==> src/rtl/matmul_sequencer.sv <==
// rtl/matmul_sequencer.sv - i/j/k sequencer and accumulator feeding the signed MAC unit of the NxN matrix multiplier.
module matmul_sequencer #(
    parameter int Width = 8,
    parameter int N     = 4,
    parameter int IW    = 2
) (
    input  logic              CLK,
    input  logic              reset,
    input  logic              start,
    input  logic              op_in,
    output logic [2*IW-1:0]   a_addr,
    input  logic [Width-1:0]  a_data,
    output logic [2*IW-1:0]   b_addr,
    input  logic [Width-1:0]  b_data,
    output logic [Width-1:0]  au_a,
    output logic [Width-1:0]  au_b,
    output logic [Width-1:0]  au_c,
    output logic              au_op,
    output logic              au_reset,
    input  logic [Width-1:0]  au_out,
    input  logic              au_error,
    output logic              c_we,
    output logic [2*IW-1:0]   c_addr,
    output logic [Width-1:0]  c_wdata,
    output logic              busy,
    output logic              done,
    output logic              err
);

    typedef enum logic [1:0] {
        IDLE = 2'd0,
        MAC  = 2'd1,
        DONE = 2'd2
    } state_t;

    localparam logic [IW-1:0] LAST = IW'(N - 1);
    localparam logic [IW-1:0] ONE  = IW'(1);

    state_t            state, state_nxt;
    logic [IW-1:0]     i_q, j_q, k_q;
    logic [IW-1:0]     i_nxt, j_nxt, k_nxt;
    logic [Width-1:0]  acc_q, acc_nxt;
    logic              op_q, op_nxt;
    logic              err_q, err_nxt;

    logic              last_i, last_j, last_k;

    assign last_i = (i_q == LAST);
    assign last_j = (j_q == LAST);
    assign last_k = (k_q == LAST);

    always_ff @(posedge CLK) begin
        if (reset) begin
            state <= IDLE;
            i_q   <= '0;
            j_q   <= '0;
            k_q   <= '0;
            acc_q <= '0;
            op_q  <= 1'b0;
            err_q <= 1'b0;
        end else begin
            state <= state_nxt;
            i_q   <= i_nxt;
            j_q   <= j_nxt;
            k_q   <= k_nxt;
            acc_q <= acc_nxt;
            op_q  <= op_nxt;
            err_q <= err_nxt;
        end
    end

    always_comb begin
        state_nxt = state;
        i_nxt     = i_q;
        j_nxt     = j_q;
        k_nxt     = k_q;
        acc_nxt   = acc_q;
        op_nxt    = op_q;
        err_nxt   = err_q;
        c_we      = 1'b0;

        case (state)
            IDLE: begin
                if (start) begin
                    op_nxt    = op_in;
                    i_nxt     = '0;
                    j_nxt     = '0;
                    k_nxt     = '0;
                    acc_nxt   = '0;
                    err_nxt   = 1'b0;
                    state_nxt = MAC;
                end
            end
            MAC: begin
                err_nxt = err_q | au_error;
                if (!last_k) begin
                    acc_nxt = au_out;
                    k_nxt   = k_q + ONE;
                end else begin
                    // Element finished: the unit's combinational result goes straight to C.
                    c_we    = 1'b1;
                    acc_nxt = '0;
                    k_nxt   = '0;
                    j_nxt   = j_q + ONE;
                    if (last_j) begin
                        i_nxt = i_q + ONE;
                    end
                    if (last_i && last_j) begin
                        state_nxt = DONE;
                    end
                end
            end
            DONE: begin
                err_nxt   = err_q | au_error;
                state_nxt = IDLE;
            end
            default: begin
                state_nxt = IDLE;
            end
        endcase
    end

    assign a_addr   = {i_q, k_q};
    assign b_addr   = {k_q, j_q};
    assign c_addr   = {i_q, j_q};
    assign c_wdata  = au_out;

    assign au_a     = a_data;
    assign au_b     = b_data;
    assign au_c     = acc_q;
    assign au_op    = op_q;
    // Clearing the unit on the accepting cycle drops any Error left over from the previous run.
    assign au_reset = reset | ((state == IDLE) & start);

    assign busy     = (state == MAC);
    assign done     = (state == DONE);
    // The unit's Error is registered, so the final MAC step's overflow only shows up during DONE.
    assign err      = err_q | (done & au_error);

endmodule

==> config.mk <==
export PLATFORM = ihp-sg13g2
export DESIGN_NAME = matmul_sequencer
export DESIGN_NICKNAME = d
export VERILOG_FILES = /design/src/rtl/matmul_sequencer.sv
export SDC_FILE = /design/constraint.sdc
export NUM_CORES = 1
export LEC_CHECK = 0
export BUFFER_PORTS_ARGS = -buffer_cell sg13g2_buf_4
export CAP_MARGIN = 10
export CORE_AREA = 20 20 86 89
export CTS_CLUSTER_DIAMETER = 30
export CTS_CLUSTER_SIZE = 6
export DETAILED_ROUTE_END_ITERATION = 6
export DIE_AREA = 0 0 106 109
export GPL_ROUTABILITY_DRIVEN = 0
export HOLD_SLACK_MARGIN = 0.02
export MAX_ROUTING_LAYER = Metal4
export PLACE_DENSITY = 0.86
export SLEW_MARGIN = 10
export SYNTH_ARGS = -nofsm -noshare
export SYNTH_HDL_FRONTEND = slang
export SYNTH_SLANG_ARGS = --single-unit
==> constraint.sdc <==
create_clock -name CLK -period 1.4 [get_ports CLK]
set_clock_uncertainty 0.2 [all_clocks]
set_input_delay 0.07 -clock CLK [delete_from_list [all_inputs] [get_ports CLK]]
set_output_delay 0.07 -clock CLK [all_outputs]
set_load 0.01 [all_outputs]
==> metrics, run 1 <==
status finished clean; tap cells 0; Worst Path Required 1260 ps; worst slack at placement 216.6 ps; num ports 79; mapped cell area 1742 um2; worst slew pin tran 193.7 ps; PD cells 384.3 nW/um2; Cell Count, Final, Fillers Out 190; Clk Latency, worst-skew pair 190 ps; reg2reg start state[0]; post-CTS sizing 0; Slowest Stage Delay on Critical Path 360 ps; Routed Antenna Nets 0; synth unique cells 22; H-tree depth 2; Final Max Tran Viols 0; nets@finish 219; share of cells above drive strength 1 28.95%; final setup vio count 0; fin crit period 1251 ps; Ant. Diodes 0; Crit-path slowest cell dlygate4sd3_1; clk slew on worst S/H paths 60 ps; reg-to-reg setup timing slack 210 ps; hold depth 2; Die ar. 11,550 um2; Hold Path Class reg -> reg; Placed Instances 155; Max Clock Freq 799.4 MHz; Die X 106 um; CTS tree done; Min-Delay Startpoint err_q; Startpoint Class input pin; dpl hpwl 3259 um; # hold bufs at CTS 28; DR WL/cell 26.99 um; peak supply drop 2628 uV; initial antenna violation count 0; Power, Total 1.095 mW; largest net degree at the start of global routing 9; fill cell count 197; Post-Layout Inst Area 2850 um2; crit path capture type register; flops & latches, synth 18; reg2reg end j_q[1]; Post-Synthesis Cells 119; Vias 1,012; Clock Tree Buf Depth 2; crit path kind in -> reg; Synth area leaders dfrbpq_1 51%, buf_1 14%, a21oi_1 5.2%; area leader, netlist dfrbpq_1; vias in the first global route 1,022; Worst R2R Path Depth 5; Worst Path Arrival 1110 ps; Placed Area 2337 um2; Hold Path Sink err_q; max-fanout violation count 0; Yosys top cell area share 50.63%; Mean Syn Cell Area 14.64 um2; final core occ 67.45%; min setup slack post-route 149.0 ps; clock sinks 18; initial DRC count 63; worst path cell trace dlygate4sd3_1, buf_4, inv_1, a21o_1, buf_1, a22oi_1, nor2_1; number of remaining DRC errors 0; root buf cell buf_2; Buffers on Ports 46; Rel. slew slack 92.27%; DR vias/cell 5.326; gr ovfl total 0; endpoints failing hold 0; period utilisation layout 89.36%; gr usage total 8.852%; first-pass GRT wire length 7768 um; row count 17; Post CTS Setup Buffer Count 0; register area share after synthesis 50.63%; Core Region 4226 um2; Die Y 109 um; final setup TNS 0 ps; worst hold slack 108.2 ps; Worst Setup SP start; synthesis-to-layout area growth 63.65%; Inserted Clock Buffers 5; final WL 5129 um; Max FO, Critical Path 8; P_leak 113.7 nW; Synthesis Warnings 1; Maximum Capacitance Violations 0; RSZ-0062 raised after global routing no; DRT Pass-1 Iters 4; initial core utilization 41.22%
-- cells by family (layout without fill, tap and decap cells) --
logic type,Yosys count,after routing,synth area share (%)
AO/OA/AOI/OAI,23,23,13.84
other,1,18,0.4167
flip-flops,18,18,50.63
AND/OR/NAND/NOR,39,39,19.48
buffers and inverters,38,92,15.63
-- per-layer routing --
layer   share of wire [%]  wire length, um  up-vias  global-route usage (%)
Metal5                  0                0        -                       -
Metal3                 46             2354       27                   10.20
Metal1                  -                -      513                       -
Metal4                2.2              112        0                       0
Metal2                 52             2662      472                   15.98
-- synth_stat cells (all sizes together) --
cell    number
buf         33
dfrbpq      18
a21oi       11
nor2        11
a22oi        8
nand2        7
nor3         6
inv          5
nand3        5
and3         3
nand2b       3
a21o         2
nor2b        2
a221oi       1
and2         1
nor4         1
o21ai        1
tiehi        1
-- layout by cell type (no fill, tap or decap), drive strengths merged --
| cell type | instances |
|---|---|
| and2 | 1 |
| inv | 7 |
| dlygate4sd3 | 28 |
| a221oi | 1 |
| nor4 | 1 |
| nor3 | 6 |
| nand2 | 7 |
| a22oi | 8 |
| a21o | 2 |
| nor2b | 2 |
| nand2b | 3 |
| nand3 | 5 |
| dfrbpq | 18 |
| tiehi | 18 |
| nor2 | 11 |
| and3 | 3 |
| a21oi | 11 |
| buf | 57 |
| o21ai | 1 |
-- registers in the layout, summed over array words and instances, names as in the netlist --
signal / count
j_q: 2
state: 2
au_c: 8
k_q: 2
i_q: 2
au_op: 1
err_q: 1
-- worst max path at each step --
stage,to,slack (ps),depth (start not counted)
finish,au_c[1],150,7
floorplan,i_q[0],280,5
global placement,i_q[0],270,5
global route,au_c[1],120,7
CTS,i_q[0],200,5
detailed placement,i_q[0],220,5
-- where the power goes --
group,internal (mW),switching (mW)
clock network,0.0752,0.113
registers,0.713,0.0111
logic,0.106,0.0764
total,0.895,0.201
-- final cells by class --
type / instances / area [um2] / share of cell area (%)
clock inverter: 2 / 10.89 / 0.3819
inverter: 5 / 32.66 / 1.146
sequential: 18 / 881.8 / 30.94
timing repair buffer: 80 / 1168 / 40.99
multi-input combinational: 62 / 580.6 / 20.37
clock buffer: 5 / 45.36 / 1.591
tie: 18 / 130.6 / 4.583
-- worst max-delay path, delay by kind of cell --
family | cells | cell delay (ps)
buffers and inverters | 4 | 670
AOI/OAI and AO/OA | 2 | 270
and+or+nand+nor | 1 | 90
(Power assumes the default switching activity.)
==> run 2: changes to the inputs <==
clock period = 1.16 ns   (was 1.4 ns; I/O delays follow)
==> run 2 against run 1 <==
Die area is the same; critical path depth did not move; count of clock-buffer cells in the layout unchanged; utilization grew 1.2 points; critical path type unchanged; first-iteration DRC count decreased by 62%; largest power group unchanged; global-route usage is 0.20 points lower; routed wire length up 0.35%; sequential share of layout area down 0.50 points; sequential cell count did not move; non-clock buffer count increased by 4; register-to-register slack got worse by 150 ps.
==> metrics, run 2 (synthesis gave the netlist of run 1 again) <==
status finished clean; Final Max Tran Viols 0 (unchanged); Slowest Stage Delay on Critical Path 360 ps (about the same); worst hold slack 102.4 ps (-5.852 ps); Crit path max-delay family buffers and inverters; clk slew on worst S/H paths 50 ps (about the same); Maximum Capacitance Violations 0 (unchanged); gr ovfl total 0 (unchanged); endpoints failing hold 0 (unchanged); Clock Tree Buf Depth 2 (unchanged); num ports 79 (unchanged); period utilisation layout 95.78%; fin crit period 1111 ps; Clk Latency, worst-skew pair 180 ps (about the same); Routed Metal4 length 99 um (-12%); H-tree depth 2 (unchanged); Metal3 WL 2350 um (-0.17%); CP bufs+invs 4 (unchanged); hold depth 2 (unchanged); worst path cell trace dlygate4sd3_1, buf_4, inv_1, a21o_1, buf_4, a22oi_1, nor2_1; Vias 969 (-4.2%); Ant. Diodes 0 (unchanged); max reg flops 8 (unchanged); number of remaining DRC errors 0 (unchanged); reg2reg start state[1]; Worst Path Required 1020 ps (-240 ps); Die X 106 um (unchanged); Critical Path Most Common Cell buf_4; initial DRC count 24 (-62%); Max Clock Freq 900.1 MHz; fill cell count 183 (-7.1%); Worst Setup SP start; share of cells above drive strength 1 31.44% (+2.5 points); Worst Path Arrival 970 ps (-140 ps); crit path capture type register; Worst R2R Path Depth 5 (unchanged); DRT Pass-1 Iters 4 (unchanged); PD cells 454.5 nW/um2 (+18%); DR vias/cell 4.995 (-6.2%); DR WL/cell 26.53 um (-1.7%); dpl hpwl 3403 um (+4.4%); vias in the first global route 1,086 (+6.3%); most frequent cells in the layout 47 x buf_4, 28 x dlygate4sd3_1, 18 x tiehi; Die Y 109 um (unchanged); final core occ 68.70% (+1.2 points); crit path kind in -> reg; final setup vio count 0 (unchanged); Rel. slew slack 92.72% (+0.45 points); initial core utilization 41.22% (unchanged); min setup slack post-route 49.00 ps (-100.0 ps); Stages on worst setup path 7 (unchanged); final WL 5147 um (+0.35%); initial antenna violation count 0 (unchanged); Core Region 4226 um2 (unchanged); max-fanout violation count 0 (unchanged); synthesis-to-layout area growth 66.67%; Startpoint Class input pin; gr usage total 8.652% (-0.20 points); Crit-path slowest cell dlygate4sd3_1; clock sinks 18 (unchanged); CTS tree done; peak supply drop 6549 uV (+150%); Routed Antenna Nets 0 (unchanged); nets@finish 223 (+1.8%); root buf cell buf_2; Min-Delay Startpoint err_q; worst slack at placement 28.59 ps (-188.0 ps); Buffers on Ports 46 (unchanged); commonest non-fill, non-tap cell in the layout buf_4; Die ar. 11,550 um2 (unchanged); tap cells 0 (unchanged); Hold Path Class reg -> reg; P_leak 113.3 nW (-0.38%); Inserted Clock Buffers 5 (unchanged); Max FO, Critical Path 8 (unchanged); worst slew pin tran 182.5 ps (-11.25 ps); largest net degree at the start of global routing 9 (unchanged); Metal2 WL 2697 um (+1.3%); row count 17 (unchanged); first-pass GRT wire length 7725 um (-0.55%)
-- run 2: changes by cell type in the layout (fill, tap and decap cells not counted), sizes merged --
cell | previous run | this run
buf | 57 | 61
-- run 2: per-layer routing --
metal	up-vias	global-route usage (%)	share of wire, %
Metal1	519	-	-
Metal2	439	15.77	52
Metal3	11	9.850	46
Metal4	0	0	1.9
Metal5	-	-	0
-- run 2: metrics by stage --
step	setup TNS [ps]	power, mW	instances	area [um2]
finish	0	1.320	194	2903
global route	-30.59	1.363	194	2903
CTS	0	1.324	193	2874
detailed placement	0	1.039	158	2361
global placement	0	1.033	158	2361
floorplan	0	0.9663	136	1865
-- run 2: worst reg2reg max path: stages (launching register included) --
cell      delay (ps)
dfrbpq_1         180
nand2b_2         130
inv_4             40
and3_2           170
nand3_1          100
a221oi_1         140
-- run 2: power breakdown --
part	total [mW]	switching, mW	internal, mW
combinational	0.228	0.0958	0.132
clock	0.218	0.127	0.0906
sequential	0.874	0.0113	0.863
total	1.32	0.234	1.08
-- run 2: worst paths after layout --
check	end	slack, ps
worst max-delay path	au_c[2]	50
worst min-delay path	err_q	100
worst max register to register	i_q[0]	60
worst min register to register	err_q	100
-- run 2: cell type report --
type	count	area, um2	area share (%)
Clock inverter	2	10.89	0.3750
Timing Repair Buffer	84	1207	41.56
Multi-Input combinational cell	62	593.3	20.44
Clock buffer	5	45.36	1.563
Tie cell	18	130.6	4.500
Sequential cell	18	883.6	30.44
Inverter	5	32.66	1.125
-- run 2: timing repair --
action | 4_1_cts | 5_1_grt
setup buffers | 0 | 1
resized for setup | 0 | 6
setup endpoints to repair | 0 | 9
hold endpoints to repair | 33 | 0
hold buffers | 28 | 0
==> run 3: changes to the inputs <==
clock period = 1.45 ns   (was 1.16 ns; I/O delays follow)
==> run 3 against run 2 <==
Sequential power down 20%; register-to-register slack improved by 160 ps; sequential cell count stayed put; critical path depth decreased by 1; sequential share of layout area increased by 0.50 points; combinational power shrank 23%; routed wire length shrank 0.43%; critical path type is now in -> out; largest cell class unchanged.
==> metrics, run 3 (synthesis gave the netlist of run 1 again) <==
most frequent cells in the layout 46 x buf_4, 28 x dlygate4sd3_1, 18 x dfrbpq_1, 18 x tiehi, 11 x nor2_1; gr ovfl total 0 (unchanged); share of cells above drive strength 1 28.95% (-2.5 points); CTS tree done; clk slew on worst S/H paths 50 ps (about the same); number of remaining DRC errors 0 (unchanged); P_leak 113.7 nW (+0.38%); tap cells 0 (unchanged); clock sinks 18 (unchanged); DR vias/cell 5.232 (+4.7%); fill cell count 195 (+6.6%); Min-Delay Startpoint err_q; Maximum Capacitance Violations 0 (unchanged); final setup TNS 0 ps (unchanged); Clock Tree Buf Depth 2 (unchanged); period utilisation layout 85.18%; commonest non-fill, non-tap cell in the layout buf_4; gr usage total 8.465% (-0.19 points); vias in the first global route 1,020 (-6.1%); H-tree depth 2 (unchanged); synthesis-to-layout area growth 63.65%; Final Max Tran Viols 0 (unchanged); final WL 5125 um (-0.43%); CP bufs+invs 5 (+1); DR WL/cell 26.97 um (+1.7%); Post CTS Setup Buffer Count 0 (unchanged); DRT Pass-1 Iters 5 (+1); max-fanout violation count 0 (unchanged); Critical Path Most Common Cell buf_4; Hold Path Class reg -> reg; Routed Antenna Nets 0 (unchanged); Worst Setup SP reset; largest net degree at the start of global routing 9 (unchanged); worst path cell trace dlygate4sd3_1, buf_4, buf_1, inv_1, nand2_1, buf_4; Crit path max-delay family buffers and inverters; Core Region 4226 um2 (unchanged); reg2reg start state[0]; Buffers on Ports 46 (unchanged); # hold bufs at CTS 28 (unchanged); initial antenna violation count 0 (unchanged); Worst Path Arrival 960 ps (about the same); Rel. slew slack 91.26% (-1.5 points); max reg flops 8 (unchanged); endpoints failing hold 0 (unchanged); num ports 79 (unchanged); dpl hpwl 3233 um (-5.0%); Die X 106 um (unchanged); Worst Path Required 1180 ps (+160 ps); Max Clock Freq 809.6 MHz; Die Y 109 um (unchanged); Max FO, Critical Path 8 (unchanged); final setup vio count 0 (unchanged); Ant. Diodes 0 (unchanged); Crit-path slowest cell dlygate4sd3_1; worst slew pin tran 219.2 ps (+36.73 ps); Slowest Stage Delay on Critical Path 360 ps (about the same); min setup slack post-route 214.8 ps (+165.8 ps); Clk Latency, worst-skew pair 190 ps (about the same); crit path kind in -> out; crit path capture type output pin; root buf cell buf_2; Startpoint Class input pin; fin crit period 1235 ps; Die ar. 11,550 um2 (unchanged); nets@finish 219 (-1.8%); RSZ-0062 raised after global routing no; row count 17 (unchanged); post-CTS sizing 0 (unchanged); worst slack at placement 273.4 ps (+244.8 ps); peak supply drop 6726 uV (+2.7%); status finished clean; PD cells 370.0 nW/um2 (-19%); Vias 994 (+2.6%); initial core utilization 41.22% (unchanged); first-pass GRT wire length 7509 um (-2.8%); Inserted Clock Buffers 5 (unchanged); initial DRC count 51 (+110%)
## run 3: cell types whose count changed in the layout (fill, tap and decap cells not counted), sizes merged
cell / delta
buf: -4
## run 3: worst register-to-register path, stage by stage (launching register included)
cell,delay (ps)
dfrbpq_1,260
buf_1,140
nand3_1,90
a21oi_1,210
and3_1,180
nor3_1,40
## run 3: worst paths after layout
| kind | to | slack, ps | depth (start not counted) |
|---|---|---|---|
| setup / recovery | au_reset | 210 | 6 |
| hold / removal | err_q | 100 | 2 |
| setup reg to reg | j_q[1] | 220 | 5 |
| hold reg to reg | err_q | 100 | 2 |
## run 3: cell type report
type,instances,area (um2),share of cell area (%)
clock buffer,5,45.36,1.591
sequential,18,881.8,30.94
timing repair buffer,80,1168,40.99
tie,18,130.6,4.583
clock inverter,2,10.89,0.3819
multi-input combinational,62,580.6,20.37
inverter,5,32.66,1.146
## run 3: power by group
part | switching [mW] | internal, mW | total, mW
Clock | 0.107 | 0.0726 | 0.179
Sequential | 0.0111 | 0.689 | 0.700
Combinational | 0.0730 | 0.102 | 0.175
## run 3: per-stage QoR
step                hold WS (ps)  area (um2)  util [%]  power [mW]  std cells
detailed placement        -54.96        2337     55.30      0.8281        155
floorplan                 -18.18        1865         -      0.7730        136
global placement          -54.96        2337     55.30      0.8245        155
CTS                        109.8        2850     67.45       1.058        190
finish                     103.6        2850     67.45       1.055        190
global route               129.3        2850     67.45       1.092        190
## run 3: routing by layer
metal / vias to the layer above / wire length, um / GRT usage, % / share of wire [%]
Metal2: 434 / 2570 / 15.65 / 50
Metal5: - / 0 / - / 0
Metal1: 513 / - / - / -
Metal3: 47 / 2314 / 9.466 / 45
Metal4: 0 / 240 / 0 / 4.7
